This run uses the IHP SG13G2 PDK with a modified .lib file. The gates' delay, capacitance and power values were changed, so the results differ from those of the original IHP SG13G2. The other PDK files (.lef, .gds, wire RC) are unchanged.

<file path="src/rtl/pushbutton_conditioner.sv">
// pushbutton_conditioner
//   Input front-end for the 4-bit uP. Each of the four raw button pads is
//   synchronized into the clock domain, debounced by a per-channel counter
//   and state machine, and presented as a clean level. One-cycle press and
//   release pulses are produced for debug LEDs and future interrupt logic.
//
//   Optional feature (macro PUSHBUTTON_STICKY_EN): pushbuttons carries a
//   sticky press latch per bit, set by press_pulse and cleared by
//   clear_latch. Set wins over a same-cycle clear.
//
// Ports:
//   clock          system clock, rising edge
//   reset          asynchronous, active-high reset
//   raw_buttons    asynchronous button pads, active-high when pressed
//   sample_en      debounce sampling tick (tie high for per-clock sampling)
//   clear_latch    per-bit clear of the sticky latch (sticky build only)
//   pushbuttons    conditioned button value to the uP
//   press_pulse    one-cycle pulse on an accepted 0->1 transition
//   release_pulse  one-cycle pulse on an accepted 1->0 transition
//   any_pressed    OR of the four debounced levels
module pushbutton_conditioner #(
    parameter int unsigned DEBOUNCE_CYCLES = 16,
    parameter int unsigned CNT_W           = 5,
    parameter int unsigned SYNC_STAGES     = 2
) (
    input  logic       clock,
    input  logic       reset,
    input  logic [3:0] raw_buttons,
    input  logic       sample_en,
    input  logic [3:0] clear_latch,
    output logic [3:0] pushbuttons,
    output logic [3:0] press_pulse,
    output logic [3:0] release_pulse,
    output logic       any_pressed
);

    typedef enum logic [1:0] {
        STABLE_LOW,
        WAIT_HIGH,
        STABLE_HIGH,
        WAIT_LOW
    } state_t;

    localparam logic [CNT_W-1:0] DEB = CNT_W'(DEBOUNCE_CYCLES);
    localparam logic [CNT_W-1:0] ONE = CNT_W'(1);

    logic [SYNC_STAGES-1:0] sync_q [4];
    logic [3:0]             sync;
    state_t                 state_q [4];
    state_t                 state_d [4];
    logic [CNT_W-1:0]       cnt_q [4];
    logic [CNT_W-1:0]       cnt_d [4];
    logic [3:0]             level_q;
    logic [3:0]             press_evt;
    logic [3:0]             release_evt;

    // Synchronizer chains run every clock, independent of sample_en.
    always_ff @(posedge clock or posedge reset) begin
        if (reset) begin
            for (int unsigned i = 0; i < 4; i++) sync_q[i] <= '0;
        end else begin
            for (int unsigned i = 0; i < 4; i++)
                sync_q[i] <= {sync_q[i][SYNC_STAGES-2:0], raw_buttons[i]};
        end
    end

    always_comb begin
        sync = '0;
        for (int unsigned i = 0; i < 4; i++) sync[i] = sync_q[i][SYNC_STAGES-1];
    end

    // State register, debounce counters, levels and registered pulses.
    always_ff @(posedge clock or posedge reset) begin
        if (reset) begin
            for (int unsigned i = 0; i < 4; i++) begin
                state_q[i] <= STABLE_LOW;
                cnt_q[i]   <= '0;
            end
            level_q       <= '0;
            press_pulse   <= '0;
            release_pulse <= '0;
        end else begin
            for (int unsigned i = 0; i < 4; i++) begin
                state_q[i] <= state_d[i];
                cnt_q[i]   <= cnt_d[i];
            end
            level_q       <= (level_q | press_evt) & ~release_evt;
            press_pulse   <= press_evt;
            release_pulse <= release_evt;
        end
    end

    // Output decode: an event fires on the tick that completes the count.
    // With a single-tick debounce the stable state accepts immediately.
    always_comb begin
        press_evt   = '0;
        release_evt = '0;
        for (int unsigned i = 0; i < 4; i++) begin
            if (sample_en && sync[i]) begin
                if ((state_q[i] == STABLE_LOW && DEB == ONE) ||
                    (state_q[i] == WAIT_HIGH && (cnt_q[i] + ONE) == DEB))
                    press_evt[i] = 1'b1;
            end
            if (sample_en && !sync[i]) begin
                if ((state_q[i] == STABLE_HIGH && DEB == ONE) ||
                    (state_q[i] == WAIT_LOW && (cnt_q[i] + ONE) == DEB))
                    release_evt[i] = 1'b1;
            end
        end
    end

    // Next-state logic; without a sample tick everything holds.
    always_comb begin
        for (int unsigned i = 0; i < 4; i++) begin
            state_d[i] = state_q[i];
            cnt_d[i]   = cnt_q[i];
            if (sample_en) begin
                unique case (state_q[i])
                    STABLE_LOW: begin
                        if (sync[i]) begin
                            if (press_evt[i]) begin
                                state_d[i] = STABLE_HIGH;
                                cnt_d[i]   = '0;
                            end else begin
                                state_d[i] = WAIT_HIGH;
                                cnt_d[i]   = ONE;
                            end
                        end
                    end
                    WAIT_HIGH: begin
                        if (!sync[i]) begin
                            state_d[i] = STABLE_LOW;
                            cnt_d[i]   = '0;
                        end else if (press_evt[i]) begin
                            state_d[i] = STABLE_HIGH;
                            cnt_d[i]   = '0;
                        end else begin
                            cnt_d[i] = cnt_q[i] + ONE;
                        end
                    end
                    STABLE_HIGH: begin
                        if (!sync[i]) begin
                            if (release_evt[i]) begin
                                state_d[i] = STABLE_LOW;
                                cnt_d[i]   = '0;
                            end else begin
                                state_d[i] = WAIT_LOW;
                                cnt_d[i]   = ONE;
                            end
                        end
                    end
                    WAIT_LOW: begin
                        if (sync[i]) begin
                            state_d[i] = STABLE_HIGH;
                            cnt_d[i]   = '0;
                        end else if (release_evt[i]) begin
                            state_d[i] = STABLE_LOW;
                            cnt_d[i]   = '0;
                        end else begin
                            cnt_d[i] = cnt_q[i] + ONE;
                        end
                    end
                    default: begin
                        state_d[i] = STABLE_LOW;
                        cnt_d[i]   = '0;
                    end
                endcase
            end
        end
    end

    assign any_pressed = |level_q;

`ifdef PUSHBUTTON_STICKY_EN
    logic [3:0] latch_q;

    // Set has priority over clear so a press is never lost.
    always_ff @(posedge clock or posedge reset) begin
        if (reset) latch_q <= '0;
        else       latch_q <= (latch_q & ~clear_latch) | press_pulse;
    end

    assign pushbuttons = latch_q;
`else
    logic unused_clear;
    assign unused_clear = |clear_latch;
    assign pushbuttons  = level_q;
`endif

endmodule

</file>
<file path="config.mk">
export PLATFORM = ihp-sg13g2
export DESIGN_NAME = pushbutton_conditioner
export DESIGN_NICKNAME = d
export VERILOG_FILES = /design/src/rtl/pushbutton_conditioner.sv
export SDC_FILE = /design/constraint.sdc
export NUM_CORES = 1
export LEC_CHECK = 0
export BUFFER_PORTS_ARGS = -buffer_cell sg13g2_buf_1
export CAP_MARGIN = 20
export CORE_MARGIN = 24
export CORE_UTILIZATION = 45
export CTS_BUF_LIST = sg13g2_buf_4 sg13g2_buf_8
export CTS_CLUSTER_SIZE = 4
export DETAILED_ROUTE_END_ITERATION = 8
export LIB_FILES = /design/modified/sg13g2_stdcell_typ_1p20V_25C.lib
export PLACE_DENSITY_LB_ADDON = 0.25
export SLEW_MARGIN = 15
export SYNTH_ARGS = -nofsm -noshare
export SYNTH_HDL_FRONTEND = slang
export SYNTH_SLANG_ARGS = --single-unit
</file>
<file path="constraint.sdc">
create_clock -name clock -period 3.5 [get_ports clock]
set_input_delay 0.7 -clock clock [delete_from_list [all_inputs] [get_ports clock]]
set_output_delay 0.7 -clock clock [all_outputs]
set_load 0.02 [all_outputs]
</file>
<file path="ihp-sg13g2_excerpts/config.mk">
# Excerpt of ihp-sg13g2/config.mk
# The design's config.mk overrides what is set with ?=.
export DONT_USE_CELLS += \
sg13g2_lgcp_1 \
sg13g2_sighold \
sg13g2_slgcp_1 \
sg13g2_dfrbp_2
export CORE_MARGIN ?= 17.5
export PLACE_DENSITY ?= 0.65
export MIN_ROUTING_LAYER    ?= Metal2
export MAX_ROUTING_LAYER    ?= Metal5
</file>
<file path="ihp-sg13g2_excerpts/tech.lef">
# Excerpt of ihp-sg13g2/lef/sg13g2_tech.lef
LAYER Metal1
  TYPE ROUTING ;
  DIRECTION HORIZONTAL ;
  PITCH 0.42 ;
  WIDTH 0.16 ;
END Metal1
LAYER Metal2
  TYPE ROUTING ;
  DIRECTION VERTICAL ;
  PITCH 0.48 ;
  WIDTH 0.20 ;
END Metal2
LAYER Metal3
  TYPE ROUTING ;
  DIRECTION HORIZONTAL ;
  PITCH 0.42 ;
  WIDTH 0.20 ;
END Metal3
LAYER Metal4
  TYPE ROUTING ;
  DIRECTION VERTICAL ;
  PITCH 0.48 ;
  WIDTH 0.20 ;
END Metal4
LAYER Metal5
  TYPE ROUTING ;
  DIRECTION HORIZONTAL ;
  PITCH 0.42 ;
  WIDTH 0.20 ;
END Metal5
# Excerpt of ihp-sg13g2/lef/sg13g2_stdcell.lef
SITE CoreSite
  CLASS CORE ;
  SIZE 0.48 BY 3.78 ;
END CoreSite
</file>
<file path="ihp-sg13g2_excerpts/setRC.tcl">
# Excerpt of ihp-sg13g2/setRC.tcl
# Resistance in kohm and capacitance in pF, per um of wire. Final timing uses extracted values instead.
set_layer_rc -layer Metal2 -resistance 2.53519E-03 -capacitance 1.69121E-04
set_layer_rc -layer Metal3 -resistance 1.54329E-03 -capacitance 1.82832E-04
set_layer_rc -layer Metal4 -resistance 6.31424E-04 -capacitance 1.66454E-04
set_layer_rc -layer Metal5 -resistance 6.84051E-04 -capacitance 8.57431E-05
set_wire_rc -signal -resistance 2.07259E-03 -capacitance 1.73072E-04
set_wire_rc -clock -resistance 2.48603E-03 -capacitance 1.44812E-04
</file>
<file path="ihp-sg13g2_excerpts/modified/cells.lib">
/* modified .lib: these are not the original PDK's values */
/* Excerpt of the modified library that the flow read. It holds, for a selection of cell families,
   the type with the most instances after synthesis of the first run. It also covers part of the
   worst setup path after layout of the first run. Delay tables are given for some arcs of that
   path, cut to the rows and columns near its slews and loads. Further tables are examples, with
   their first few index points only. Everything else is left out. */
/* /design/modified/sg13g2_stdcell_typ_1p20V_25C.lib (modified) */
library (sg13g2_stdcell_typ_1p20V_25C) {
  delay_model : table_lookup;
  capacitive_load_unit (1,pf);
  leakage_power_unit : "1pW";
  time_unit : "1ns";
  voltage_unit : "1V";
  input_threshold_pct_fall : 50;
  input_threshold_pct_rise : 50;
  nom_voltage : 1.2;
  output_threshold_pct_fall : 50;
  output_threshold_pct_rise : 50;
  slew_lower_threshold_pct_fall : 20;
  slew_lower_threshold_pct_rise : 20;
  slew_upper_threshold_pct_fall : 80;
  slew_upper_threshold_pct_rise : 80;
  power_lut_template (POWER_7x7ds1) {
    variable_1 : input_transition_time;
    variable_2 : total_output_net_capacitance;
  }
  lu_table_template (TIMING_DELAY_7x7ds1) {
    variable_1 : input_net_transition;
    variable_2 : total_output_net_capacitance;
  }
  power_lut_template (passive_POWER_7x1ds1) {
    variable_1 : input_transition_time;
  }
  cell (sg13g2_a21oi_1) {
    area : 9.072;
    cell_leakage_power : 170.571;
    pin (Y) {
      direction : "output";
      function : "!((A1*A2)+B1)";
      timing () {
        related_pin : "A1";
        timing_sense : negative_unate;
        timing_type : combinational;
        cell_rise (TIMING_DELAY_7x7ds1) {
          index_1 ("0.0186, 0.0966");
          index_2 ("0.001, 0.0234, 0.039");
          values ( \
            "0.0539467, 0.205508, 0.309046", \
            "0.083545, 0.242836, 0.346862" \
          );
        }
      }
    }
    pin (A1) {
      direction : "input";
      capacitance : 0.00298378;
    }
    pin (A2) {
      direction : "input";
      capacitance : 0.003019;
    }
    pin (B1) {
      direction : "input";
      capacitance : 0.00284951;
    }
  }
  cell (sg13g2_and4_1) {
    area : 14.5152;
    cell_leakage_power : 300.78;
    pin (X) {
      direction : "output";
      function : "(A*B*C*D)";
      timing () {
        related_pin : "A";
        timing_sense : positive_unate;
        timing_type : combinational;
        cell_rise (TIMING_DELAY_7x7ds1) {
          index_1 ("0.0186, 0.0966, 0.174");
          index_2 ("0.001, 0.0234");
          values ( \
            "0.128575, 0.222214", \
            "0.162562, 0.256977", \
            "0.19032, 0.285771" \
          );
        }
      }
    }
    pin (A) {
      direction : "input";
      capacitance : 0.00246456;
    }
    pin (B) {
      direction : "input";
      capacitance : 0.00259562;
    }
    pin (C) {
      direction : "input";
      capacitance : 0.00259084;
    }
    pin (D) {
      direction : "input";
      capacitance : 0.00259912;
    }
  }
  cell (sg13g2_buf_1) {
    area : 7.2576;
    pin (X) {
      direction : "output";
      function : "A";
      timing () {
        related_pin : "A";
        timing_sense : positive_unate;
        timing_type : combinational;
        cell_rise (TIMING_DELAY_7x7ds1) {
          index_1 ("0.0186, 0.0966, 0.174, 0.3294, 0.6408");
          index_2 ("0.001, 0.0234, 0.039");
          values ( \
            "0.0695813, 0.161441, 0.222447", \
            "0.116164, 0.208919, 0.270025", \
            "0.145303, 0.239091, 0.30008", \
            "0.186071, 0.283786, 0.34466", \
            "0.240878, 0.348611, 0.408964" \
          );
        }
      }
    }
    pin (A) {
      direction : "input";
      capacitance : 0.00217285;
    }
  }
  cell (sg13g2_buf_2) {
    area : 9.072;
    cell_leakage_power : 361.275;
    pin (X) {
      direction : "output";
      function : "A";
    }
    pin (A) {
      direction : "input";
      capacitance : 0.00251449;
    }
  }
  cell (sg13g2_dfrbpq_1) {
    area : 48.9888;
    cell_leakage_power : 474.78;
    pin (Q) {
      direction : "output";
      function : "IQ";
      timing () {
        related_pin : "CLK";
        timing_sense : non_unate;
        timing_type : rising_edge;
        cell_rise (TIMING_DELAY_7x7ds1) {
          index_1 ("0.0186, 0.0966");
          index_2 ("0.001, 0.0234");
          values ( \
            "0.15006, 0.212694", \
            "0.186128, 0.249314" \
          );
        }
      }
    }
    pin (CLK) {
      direction : "input";
      capacitance : 0.00271429;
      internal_power () {
        rise_power (passive_POWER_7x1ds1) {
          index_1 ("0.0186, 0.0966, 0.174");
          values ( \
            "0.00817463, 0.00788877, 0.00790831" \
          );
        }
      }
    }
    pin (D) {
      direction : "input";
      capacitance : 0.00139123;
    }
    pin (RESET_B) {
      direction : "input";
      capacitance : 0.00498493;
    }
    ff (IQ,IQN) {
      clear : "RESET_B'";
      clocked_on : "CLK";
      next_state : "D";
    }
  }
  cell (sg13g2_inv_1) {
    area : 5.4432;
    cell_leakage_power : 81.2741;
    pin (Y) {
      direction : "output";
      function : "!(A)";
      timing () {
        related_pin : "A";
        timing_sense : negative_unate;
        timing_type : combinational;
        cell_rise (TIMING_DELAY_7x7ds1) {
          index_1 ("0.0186, 0.0966");
          index_2 ("0.001, 0.0234, 0.039");
          values ( \
            "0.0191252, 0.0789541, 0.119167", \
            "0.0370451, 0.118462, 0.160278" \
          );
        }
      }
    }
    pin (A) {
      direction : "input";
      capacitance : 0.0028101;
    }
  }
  cell (sg13g2_mux2_1) {
    area : 18.144;
    cell_leakage_power : 270.973;
    pin (X) {
      direction : "output";
      function : "(!S*A0)+(S*A1)";
      timing () {
        related_pin : "A0";
        timing_sense : positive_unate;
        timing_type : combinational;
        cell_rise (TIMING_DELAY_7x7ds1) {
          index_1 ("0.0186, 0.0966");
          index_2 ("0.001, 0.0234, 0.039");
          values ( \
            "0.0824283, 0.156109, 0.202423", \
            "0.119481, 0.193509, 0.239924" \
          );
        }
      }
    }
    pin (A0) {
      direction : "input";
      capacitance : 0.00328105;
    }
    pin (A1) {
      direction : "input";
      capacitance : 0.00340384;
    }
    pin (S) {
      direction : "input";
      capacitance : 0.00595937;
    }
  }
  cell (sg13g2_nand2_1) {
    area : 7.2576;
    cell_leakage_power : 82.8705;
    pin (Y) {
      direction : "output";
      function : "!(A*B)";
      internal_power () {
        related_pin : "B";
        rise_power (POWER_7x7ds1) {
          index_1 ("0.0186, 0.0966");
          index_2 ("0.001, 0.0234, 0.039");
          values ( \
            "0.00136189, 0.00146489, 0.00144766", \
            "0.00125538, 0.00136985, 0.00137348" \
          );
        }
      }
    }
    pin (A) {
      direction : "input";
      capacitance : 0.00346312;
    }
    pin (B) {
      direction : "input";
      capacitance : 0.00357374;
    }
  }
  cell (sg13g2_nand3b_1) {
    area : 12.7008;
    pin (Y) {
      direction : "output";
      function : "!(!A_N*B*C)";
      timing () {
        related_pin : "A_N";
        timing_sense : positive_unate;
        timing_type : combinational;
        cell_rise (TIMING_DELAY_7x7ds1) {
          index_1 ("0.0966, 0.174");
          index_2 ("0.001, 0.0234");
          values ( \
            "0.0786288, 0.136679", \
            "0.0975289, 0.155972" \
          );
        }
      }
    }
    pin (A_N) {
      direction : "input";
      capacitance : 0.00266707;
    }
    pin (B) {
      direction : "input";
      capacitance : 0.00356771;
    }
    pin (C) {
      direction : "input";
      capacitance : 0.00358781;
    }
  }
  cell (sg13g2_nand4_1) {
    area : 10.8864;
    pin (Y) {
      direction : "output";
      function : "!(A*B*C*D)";
      timing () {
        related_pin : "B";
        timing_sense : negative_unate;
        timing_type : combinational;
        cell_fall (TIMING_DELAY_7x7ds1) {
          index_1 ("0.174, 0.3294");
          index_2 ("0.001, 0.0234");
          values ( \
            "0.102827, 0.27732", \
            "0.12653, 0.326477" \
          );
        }
      }
    }
    pin (A) {
      direction : "input";
      capacitance : 0.00344524;
    }
    pin (B) {
      direction : "input";
      capacitance : 0.00361241;
    }
    pin (C) {
      direction : "input";
      capacitance : 0.00363488;
    }
    pin (D) {
      direction : "input";
      capacitance : 0.00359921;
    }
  }
  cell (sg13g2_nor3_1) {
    area : 9.072;
    cell_leakage_power : 86.5265;
    pin (Y) {
      direction : "output";
      function : "!(A+B+C)";
      timing () {
        related_pin : "C";
        timing_sense : negative_unate;
        timing_type : combinational;
        cell_rise (TIMING_DELAY_7x7ds1) {
          index_1 ("0.174, 0.3294");
          index_2 ("0.001, 0.0234");
          values ( \
            "0.111821, 0.366151", \
            "0.138539, 0.435535" \
          );
        }
      }
    }
    pin (A) {
      direction : "input";
      capacitance : 0.00298087;
    }
    pin (B) {
      direction : "input";
      capacitance : 0.00299204;
    }
    pin (C) {
      direction : "input";
      capacitance : 0.00286977;
    }
  }
  cell (sg13g2_o21ai_1) {
    area : 9.072;
    cell_leakage_power : 186.161;
    pin (Y) {
      direction : "output";
      function : "!((A1+A2)*B1)";
      timing () {
        related_pin : "A1";
        timing_sense : negative_unate;
        timing_type : combinational;
        cell_rise (TIMING_DELAY_7x7ds1) {
          index_1 ("0.0186, 0.0966, 0.174");
          index_2 ("0.001, 0.0234, 0.039");
          values ( \
            "0.0922413, 0.308605, 0.456758", \
            "0.131581, 0.353324, 0.501867", \
            "0.15716, 0.391596, 0.540683" \
          );
        }
      }
      internal_power () {
        related_pin : "B1";
        rise_power (POWER_7x7ds1) {
          index_1 ("0.0186, 0.0966, 0.174");
          index_2 ("0.001, 0.0234");
          values ( \
            "0.0009839, 0.00128227", \
            "0.000894797, 0.00114514", \
            "0.000980941, 0.0010611" \
          );
        }
      }
    }
    pin (A1) {
      direction : "input";
      capacitance : 0.00431558;
    }
    pin (A2) {
      direction : "input";
      capacitance : 0.00427597;
    }
    pin (B1) {
      direction : "input";
      capacitance : 0.00410833;
    }
  }
  cell (sg13g2_or2_1) {
    area : 9.072;
    cell_leakage_power : 213.705;
    pin (X) {
      direction : "output";
      function : "(A+B)";
      timing () {
        related_pin : "A";
        timing_sense : positive_unate;
        timing_type : combinational;
        cell_rise (TIMING_DELAY_7x7ds1) {
          index_1 ("0.0186, 0.0966");
          index_2 ("0.001, 0.0234");
          values ( \
            "0.064258, 0.139469", \
            "0.106625, 0.182432" \
          );
        }
      }
    }
    pin (A) {
      direction : "input";
      capacitance : 0.00301187;
    }
    pin (B) {
      direction : "input";
      capacitance : 0.00280249;
    }
  }
  cell (sg13g2_xor2_1) {
    area : 14.5152;
    cell_leakage_power : 240.262;
    pin (X) {
      direction : "output";
      function : "(A^B)";
      timing () {
        related_pin : "A";
        timing_sense : non_unate;
        timing_type : combinational;
        cell_rise (TIMING_DELAY_7x7ds1) {
          index_1 ("0.0186, 0.0966, 0.174");
          index_2 ("0.001, 0.0234, 0.039");
          values ( \
            "0.0792804, 0.2574, 0.379395", \
            "0.117908, 0.302085, 0.424476", \
            "0.141548, 0.339701, 0.463116" \
          );
        }
      }
    }
    pin (A) {
      direction : "input";
      capacitance : 0.00649216;
    }
    pin (B) {
      direction : "input";
      capacitance : 0.00580324;
    }
  }
}
</file>
(results with the modified .lib)
Cells and area after synthesis of the first run, for the excerpt's cell types
{"lib_cell": "dfrbpq_1", "count": 48, "area_um2": 2351.5}
{"lib_cell": "nand2_1", "count": 32, "area_um2": 232.2}
{"lib_cell": "o21ai_1", "count": 26, "area_um2": 235.9}
{"lib_cell": "inv_1", "count": 23, "area_um2": 125.2}
{"lib_cell": "a21oi_1", "count": 20, "area_um2": 181.4}
{"lib_cell": "nor3_1", "count": 14, "area_um2": 127.0}
{"lib_cell": "nand3b_1", "count": 5, "area_um2": 63.5}
{"lib_cell": "xor2_1", "count": 4, "area_um2": 58.1}
{"lib_cell": "or2_1", "count": 4, "area_um2": 36.3}
{"lib_cell": "and4_1", "count": 3, "area_um2": 43.5}
{"lib_cell": "nand4_1", "count": 2, "area_um2": 21.8}
{"lib_cell": "buf_2", "count": 2, "area_um2": 18.1}
{"lib_cell": "mux2_1", "count": 1, "area_um2": 18.1}
{"lib_cell": "buf_1", "count": 1, "area_um2": 7.3}
{"lib_cell": "types not in the excerpt (10)", "count": 36, "area_um2": 361.0}
{"lib_cell": "total", "count": 221, "area_um2": 3881.0}

Worst setup path after layout of the first run, arc by arc
Extracted parasitics: loads include the wires, and delays are computed at the effective capacitance, not at the whole load.
{"block": "layout_path_start", "kind": "input-to-reg", "input_arrival_ns": 0.7000}
{"lib_cell": "buf_1", "pins": "A to X", "edges": "rise to rise", "wire_delay_in_ns": 0.0000, "input_slew_ns": 0.0001, "output_load_pF": 0.0233, "arc_delay_ns": 0.1494, "t_out_ns": 0.8495}
{"lib_cell": "buf_1", "pins": "A to X", "edges": "rise to rise", "wire_delay_in_ns": 0.0003, "input_slew_ns": 0.1413, "output_load_pF": 0.0365, "arc_delay_ns": 0.2773, "t_out_ns": 1.1271}
{"lib_cell": "buf_1", "pins": "A to X", "edges": "rise to rise", "wire_delay_in_ns": 0.0000, "input_slew_ns": 0.2162, "output_load_pF": 0.0376, "arc_delay_ns": 0.3064, "t_out_ns": 1.4336}
{"lib_cell": "nand4_1", "pins": "B to Y", "edges": "rise to fall", "wire_delay_in_ns": 0.0005, "input_slew_ns": 0.2229, "output_load_pF": 0.0195, "arc_delay_ns": 0.2612, "t_out_ns": 1.6953}
{"lib_cell": "nor3_1", "pins": "C to Y", "edges": "fall to rise", "wire_delay_in_ns": 0.0001, "input_slew_ns": 0.2289, "output_load_pF": 0.0068, "arc_delay_ns": 0.1914, "t_out_ns": 1.8868}
{"lib_cell": "nand3b_1", "pins": "A_N to Y", "edges": "rise to rise", "wire_delay_in_ns": 0.0000, "input_slew_ns": 0.1710, "output_load_pF": 0.0024, "arc_delay_ns": 0.1004, "t_out_ns": 1.9872}
{"block": "layout_capture", "arrival_ns": 1.9872, "required_ns": 3.7268, "slack_ns": 1.7396}

(results with the modified .lib)
==> results.toml, run 1 <==
[floorplanning]
std_cell_rows = 23
fp.dieH_um = 140.9
core_mm2 = 0.008054
ioPinCount = 24
tap_cells = 0
die_area_mm2 = 0.01984
fp.dieW_um = 140.9
start_util_pct = 48.19

[cts]
ctsLongestPathBuffers = 2
clkLatencyLatePin_ns = 0.34
post_cts_resized = 0
ctsHoldBuffers = 0
cts_tree = "done"
clock-sinks = 48
clkSlewWorstSetupHoldPaths_ns = 0.06
cts_setup_buffers = 0
cts-htree-levels = 3
tritoncts.num_buffers = 9
clock-root-buffer = "buf_4"

[critical_path]
reg2reg_to = "cnt_q[9]$_DFFE_PP0P_"
start_kind = "input pin"
critPathLaunch = "sample_en"
reg2reg_slack_ns = 2.30
crit_type = "in -> reg"
worstSetupEndpointType = "flip-flop"
cp.arrival_ns = 1.99
cp_max_fo = 8
required_ns = 3.73
rr_startpoint = "sync[2]$_DFF_PP0_"
r2r_cells = 5

[drt]
wl_metal4_um = 31
dr.pass1.iters = 4
wl_metal2_um = 3119
drt-vias-per-instance = 5.907
metal3_length_um = 2164
num_vias = 1524
drt_iter0_drc = 101
post_drt_wl_per_cell_um = 20.60
drc = 0
wirelength_um = 5315
antenna_left = 0

[placed_design]
gp_congestion = 0.4860
post_dp_cell_area_mm2 = 0.004081
hpwl_um = 4010
port_buffers = 19

[job]
drv_cap = 0

[pwr]
p_leak_nw = 379.4
power.share.sequential_pct = 72.7
power_density_mw_per_mm2 = 194.0
p_comb_share_pct = 7.0
power_switching_mw = 0.1739
swShare_pct = 21.28
vdd_ir_drop_max_v = 0.005433
p_int_mw = 0.6428
clkPwrFrac_pct = 20.3

[cells_and_area]
layout.nets = 271
area.growth.synth_to_final_pct = 8.509
post-route-cell-area_mm2 = 0.004211
drive_gt1_share_pct = 3.876
antennaDiodeCount = 0
final_common_cell = "dfrbpq_1"
final_cell_mix = "48 x dfrbpq_1, 32 x nand2_1, 31 x buf_1, 26 x o21ai_1, 23 x inv_1"

[timing]
fin_crit_sh_pct = 50.30
drv_fanout = 0
slew_violations = 0
slew_headroom_pct = 85.65
fin_crit_ns = 1.760
setup_viol = 0
tns_ns = 0
fin_worst_skew_ns = 0.005472
finalHoldViolations = 0
worst_pin_slew_ns = 0.3599
max_freq_mhz = 568.1
rsz0062_at_grt = "no"

[hold_path]
min_from = "sync_q[4]$_DFF_PP0_"
min_path_cells = 0
hold_end = "sync[1]$_DFF_PP0_"
hold_path.class = "reg -> reg"

[synth]
synth-simple-area-share_pct = 20.85
ys_seq_area_share_pct = 60.59
syn_area_mm2 = 0.003881
synth.distinct_cells = 24
ys_warn_count = 1
syn_inst = 221
synth_comb_area_leader = "simple AND/OR/NAND/NOR gates"
ys_ff_latch = 48
avgSynthCellArea_um2 = 17.56
synth_fp_nets = 232
synthMuxAreaShare_pct = 0.4675
synth_compound_area_share_pct = 12.72
synth_xor_area_share_pct = 1.496

[global_routing]
grt_pass1_wl_um = 8762
grt-ovfl-total = 0
grt_max_degree = 9
grt_pass1_vias = 1502
track_usage_pct = 3.982
antenna_found_initial = 0

[run_status]
status = "finished clean"
[kinds of logic after synthesis]
family          after synthesis
compound gates               52
xor+xnor                      4
buf+inv                      26
flops                        48
mux                           1
simple gates                 90
[power by group through the flow]
| stage | combinational [mW] | sequential (mW) | clock, mW |
|---|---|---|---|
| final | 0.0572 | 0.594 | 0.166 |
| after global routing | 0.0661 | 0.597 | 0.194 |
| after floorplan | 0.0447 | 0.598 | 0 |
| after global placement | 0.0555 | 0.602 | 0 |
| after CTS | 0.0576 | 0.594 | 0.174 |
| after detailed placement | 0.0565 | 0.604 | 0 |
[sequential cells by signal, summed over array words and instances (netlist names)]
signal	flops
press_pulse	4
release_pulse	4
sync_q	4
cnt_q	20
state_q	8
pushbuttons	4
sync	4
[worst max path at each step]
stage / depth (start not counted) / slack, ns / endpoint
2_1_floorplan: 1 / 1.84 / cnt_q[0]$_DFFE_PP0P_
3_3_place_gp: 6 / 1.39 / pushbuttons[3]$_DFF_PP0_
3_5_place_dp: 6 / 1.39 / pushbuttons[3]$_DFF_PP0_
4_1_cts: 6 / 1.74 / pushbuttons[3]$_DFF_PP0_
5_1_grt: 6 / 1.60 / pushbuttons[3]$_DFF_PP0_
6_report: 6 / 1.74 / pushbuttons[3]$_DFF_PP0_
[final cells by class]
cell class | instances | area [um2]
flip-flops and latches | 48 | 2351
inverters | 23 | 125.2
repair buffers | 31 | 225.0
fillers | 467 | 3843
clock buffers | 9 | 130.6
multi-input cells | 147 | 1379
[synthesized netlist by cell type]
cell       n  area share [%]
a21oi_2    1            0.37
and2_1     3            0.70
dfrbpq_1  48              61
buf_2      2            0.47
nand2b_1   3            0.70
nor2_1     4            0.75
nand3_1   12             2.8
a21oi_1   20             4.7
a21o_1     4             1.3
nor2b_1    4            0.94
xor2_1     4             1.5
nor3_1    14             3.3
mux2_1     1            0.47
nand4_1    2            0.56
nand2_1   32             6.0
a22oi_1    1            0.28
and4_1     3             1.1
and3_1     1            0.33
or2_1      4            0.94
or4_1      3             1.1
o21ai_1   26             6.1
inv_1     23             3.2
buf_1      1            0.19
nand3b_1   5             1.6
[per-layer routing]
metal	vias to the layer above	global-route usage [%]	share of wire (%)
Metal1	868	-	-
Metal2	642	10.29	59
Metal3	14	6.122	41
Metal4	0	0	0.58
Metal5	-	0	0
[through the flow]
stage / total power, mW / setup slack, ns / hold slack [ns] / utilization [%] / instances
after floorplan: 0.6422 / 1.844 / 0.1760 / - / 221
after global placement: 0.6574 / 1.394 / 0.1764 / 50.66 / 249
after detailed placement: 0.6604 / 1.388 / 0.1768 / 50.66 / 249
after CTS: 0.8257 / 1.741 / 0.1931 / 52.29 / 258
after global routing: 0.8569 / 1.600 / 0.1986 / 52.29 / 258
final: 0.8170 / 1.740 / 0.1930 / 52.29 / 258
[worst max-delay path, cell delays in order]
cell	delay, ns
buf_1	0.15
buf_1	0.28
buf_1	0.31
nand4_1	0.26
nor3_1	0.19
nand3b_1	0.10
Note: power is estimated with default switching activity, not from simulation.
==> run 2: changes to the inputs <==
- clock period: 3.5 -> 1.8 ns (I/O delays scaled with it)
(results with the modified .lib)
==> run 2 against run 1 <==
  * Cell count rose by 0.39%
  * Total power up 94%
  * Flip-flop and latch count unchanged
  * First-iteration DRC count fell by 18%
  * Critical endpoint is now any_pressed
  * Via count is 1.6% lower
  * Sequential share of layout area is 0.31 points lower
==> results.toml, run 2 (synthesis results as in run 1) <==
[drt]
drt_iter0_drc = 83
wirelength_um = 5174
drc = 0
post_drt_wl_per_cell_um = 19.98
num_vias = 1500
drt-vias-per-instance = 5.792
metal3_length_um = 2031
wl_metal4_um = 52
dr.pass1.iters = 4
wl_metal2_um = 3071
antenna_left = 0

[floorplanning]
tap_cells = 0
core_mm2 = 0.008054
start_util_pct = 48.19
die_area_mm2 = 0.01984
std_cell_rows = 23
fp.dieW_um = 140.9
ioPinCount = 24
fp.dieH_um = 140.9

[cells_and_area]
layout.nets = 272
final_util_pct = 52.58
area.growth.synth_to_final_pct = 9.116
final_cell_mix = "48 x dfrbpq_1, 32 x nand2_1, 31 x buf_1, 26 x o21ai_1, 23 x inv_1"
biggestRegsByFlops = "cnt_q x20, state_q x8"
drive_gt1_share_pct = 4.247
largest-register = "cnt_q"
largest_reg_flops = 20
antennaDiodeCount = 0
final_common_cell = "dfrbpq_1"
post-route-cell-area_mm2 = 0.004235

[pwr]
p_total_mw = 1.582
clkPwrFrac_pct = 19.9
power_switching_mw = 0.3298
power_density_mw_per_mm2 = 373.5
p_int_mw = 1.251
p_comb_share_pct = 7.0
p_leak_nw = 376.5
vdd_ir_drop_max_v = 0.003441
swShare_pct = 20.85
power.share.sequential_pct = 73.1

[cts]
clock-root-buffer = "buf_4"
cts-htree-levels = 3
cts_setup_buffers = 0
clock-sinks = 48
cts_tree = "done"
clkLatencyLatePin_ns = 0.33
tritoncts.num_buffers = 9
ctsHoldBuffers = 0
clkSlewWorstSetupHoldPaths_ns = 0.06
ctsLongestPathBuffers = 2
post_cts_resized = 0

[timing]
finalHoldViolations = 0
setup_viol = 0
fin_crit_sh_pct = 74.57
fin_worst_skew_ns = 0.006299
max_freq_mhz = 745.0
worst_pin_slew_ns = 0.3179
slew_violations = 0
slew_headroom_pct = 87.32
rsz0062_at_grt = "no"
drv_fanout = 0
timing.hold.ws_ns = 0.1191
fin_crit_ns = 1.342
tns_ns = 0

[placed_design]
gp_congestion = 0.4862
port_buffers = 19
hpwl_um = 3874
post_dp_cell_area_mm2 = 0.004104

[critical_path]
cp_max_fo = 4
worstSetupEndpointType = "output pin"
crit_type = "reg -> out"
cp.arrival_ns = 0.98
required_ns = 1.44
start_kind = "flip-flop"

[run_status]
status = "finished clean"

[global_routing]
antenna_found_initial = 0
grt_pass1_wl_um = 8618
grt_pass1_vias = 1478
grt_max_degree = 9
track_usage_pct = 3.885
grt-ovfl-total = 0

[job]
drv_cap = 0

[hold_path]
hold_path.class = "in -> reg"
## run 2: cell types whose count changed in the layout (fill, tap and decap cells not counted)
| cell | delta |
|---|---|
| buf_8 | +1 |
## run 2: final timing paths
kind,from,endpoint,slack (ns),cells after the start
min in group asynchronous,reset,state_q[5]$_DFFE_PP0P_,0.38,2
hold reg to reg,sync_q[4]$_DFF_PP0_,sync[1]$_DFF_PP0_,0.19,0
setup reg to reg,state_q[3]$_DFFE_PP0P_,cnt_q[8]$_DFFE_PP0P_,0.59,5
hold / removal,raw_buttons[0],sync_q[6]$_DFF_PP0_,0.12,1
setup / recovery,pushbuttons[2]$_DFF_PP0_,any_pressed,0.46,2
max in group asynchronous,reset,press_pulse[0]$_DFF_PP0_,0.93,4
## run 2: through the flow
stage | setup WS, ns | instances
floorplan | 0.4835 | 221
global placement | 0.3187 | 250
detailed placement | 0.2792 | 250
CTS | 0.4175 | 259
global route | 0.3737 | 259
finish | 0.4578 | 259
## run 2: worst max-delay path: stages, from the launching register on
cell	delay, ns
dfrbpq_1	0.22
or4_1	0.26
buf_1	0.17
## run 2: power groups by stage
stage	Combinational, mW	Clock [mW]	Sequential [mW]
floorplan	0.0869	0	1.16
global placement	0.109	0	1.17
detailed placement	0.110	0	1.17
CTS	0.112	0.332	1.16
global route	0.128	0.374	1.16
finish	0.111	0.316	1.16
## run 2: layout make-up
cell class / count / area [um2]
Sequential cell: 48 / 2351
Multi-Input combinational cell: 147 / 1379
Inverter: 23 / 125.2
Clock buffer: 9 / 130.6
Timing Repair Buffer: 32 / 248.6
Fill cell: 467 / 3819
## run 2: metal layers
layer,GRT usage [%],up-vias,part of all wire [%]
Metal1,-,875,-
Metal2,9.771,609,59
Metal3,6.176,14,39
Metal4,0,2,1.0
Metal5,0,-,0.37
==> run 3: changes to the inputs <==
- clock period: 1.8 -> 1.25 ns (I/O delays scaled with it)
(results with the modified .lib)
==> run 3 against run 2 <==
  * Clock power grew 51%
  * Flip-flop and latch count unchanged
  * Sequential share of layout area fell by 2.9 points
  * Sequential power up 43%
  * Non-clock buffer count increased by 14
  * Highest routed layer is now Metal4
  * Final area up 5.7%
  * Largest cell class unchanged
  * Count of clock-buffer cells in the layout unchanged
  * Utilization is 3.0 points higher
  * Global-route usage grew 0.23 points
  * Via count is 5.5% higher
  * Register-to-register slack worse by 0.45 ns
==> results.toml, run 3 (synthesis results as in run 1) <==
[cells_and_area]
biggestRegsByFlops = "cnt_q x20, state_q x8"
largest-register = "cnt_q"
final_util_pct = 55.55
antennaDiodeCount = 0
post-route-cell-area_mm2 = 0.004474
fin_cells = 273
area.growth.synth_to_final_pct = 15.29
drive_gt1_share_pct = 8.791
n_fill_cell = 438
final_cell_mix = "45 x dfrbpq_1, 32 x nand2_1, 31 x buf_1, 26 x o21ai_1, 23 x inv_1"
layout.nets = 286
final_common_cell = "dfrbpq_1"
largest_reg_flops = 20

[timing]
finalHoldViolations = 0
worst_pin_slew_ns = 0.3368
fin_worst_skew_ns = 0.005396
setup_viol = 0
fin_crit_sh_pct = 94.73
fin_ws_ns = 0.06588
drv_fanout = 0
fin_crit_ns = 1.184
slew_violations = 0
max_freq_mhz = 844.5
slew_headroom_pct = 86.57
tns_ns = 0

[critical_path]
cp_max_fo = 2
rr_startpoint = "sync[0]$_DFF_PP0_"
worstSetupEndpointType = "output pin"
cp.arrival_ns = 0.93
required_ns = 1.00
start_kind = "flip-flop"
critPathLaunch = "pushbuttons[2]$_DFF_PP0_"
crit_type = "reg -> out"

[pwr]
swShare_pct = 21.62
power_switching_mw = 0.5005
p_leak_nw = 369.0
power.share.sequential_pct = 71.9
vdd_ir_drop_max_v = 0.003652
clkPwrFrac_pct = 20.6
p_comb_share_pct = 7.6
p_int_mw = 1.814
power_density_mw_per_mm2 = 517.5

[global_routing]
grt_pass1_vias = 1583
track_usage_pct = 4.114
antenna_found_initial = 0
grt_max_degree = 9
grt-ovfl-total = 0
grt_pass1_wl_um = 9223

[floorplanning]
std_cell_rows = 23
ioPinCount = 24
fp.dieH_um = 140.9
start_util_pct = 48.19
fp.dieW_um = 140.9
core_mm2 = 0.008054
die_area_mm2 = 0.01984
tap_cells = 0

[placed_design]
pre_cts_ws_ns = -0.001652
hpwl_um = 4041
port_buffers = 19
place_inst = 257
gp_congestion = 0.4863
post_dp_cell_area_mm2 = 0.004235

[cts]
clock-sinks = 48
tritoncts.num_buffers = 9
cts-htree-levels = 3
clkLatencyLatePin_ns = 0.34
cts_tree = "done"
clkSlewWorstSetupHoldPaths_ns = 0.06
ctsLongestPathBuffers = 2
clock-root-buffer = "buf_4"

[drt]
wirelength_um = 5425
drc = 0
antenna_left = 0
post_drt_wl_per_cell_um = 19.87
drt-vias-per-instance = 5.795
dr.pass1.iters = 4
num_vias = 1582
drt_iter0_drc = 118

[hold_path]
min_from = "sync_q[4]$_DFF_PP0_"
hold_path.class = "reg -> reg"

[job]
drv_cap = 0

[run_status]
status = "finished clean"
## run 3: layout make-up
| class | count | area [um2] | area share (%) |
|---|---|---|---|
| multi-input combinational | 147 | 1379 | 30.82 |
| sequential | 48 | 2357 | 52.68 |
| timing repair buffer | 46 | 482.6 | 10.79 |
| inverter | 23 | 125.2 | 2.798 |
| clock buffer | 9 | 130.6 | 2.920 |
## run 3: repair_timing
item | CTS | global route
endpoints found under the hold margin | 4 | 0
setup endpoints to repair | 1 | 1
pin swaps | 0 | 1
hold buffers | 4 | 0
setup buffers | 0 | 3
resized for setup | 1 | 4
## run 3: critical path: stages, from the launching register on
cell	delay (ns)
dfrbpq_2	0.20
or4_1	0.26
buf_8	0.14
## run 3: per-stage QoR
stage	hold WS [ns]	power [mW]
after floorplan	0.1760	1.798
after global placement	0.1767	1.854
after detailed placement	0.1771	1.860
after CTS	0.1934	2.336
after global routing	0.1906	2.444
final	0.1939	2.315
## run 3: power groups by stage
stage	registers [mW]	clock network [mW]	logic, mW
3_3_place_gp	1.69	0	0.166
6_report	1.66	0.476	0.175
2_1_floorplan	1.67	0	0.125
4_1_cts	1.66	0.498	0.175
3_5_place_dp	1.69	0	0.170
5_1_grt	1.67	0.567	0.206
## run 3: path summary, 6_finish.rpt
| path | end | slack [ns] | depth (start not counted) |
|---|---|---|---|
| min in group asynchronous | cnt_q[2]$_DFFE_PP0P_ | 0.21 | 2 |
| setup reg to reg | cnt_q[17]$_DFFE_PP0P_ | 0.14 | 4 |
| hold / removal | sync[1]$_DFF_PP0_ | 0.19 | 0 |
| hold reg to reg | sync[1]$_DFF_PP0_ | 0.19 | 0 |
| max in group asynchronous | cnt_q[19]$_DFFE_PP0P_ | 0.64 | 4 |
| setup / recovery | any_pressed | 0.07 | 2 |
## run 3: metal layers
layer	wire (um)	global-route usage, %
Metal5	0	0
Metal3	2281	6.552
Metal4	66	0
Metal2	3077	10.33
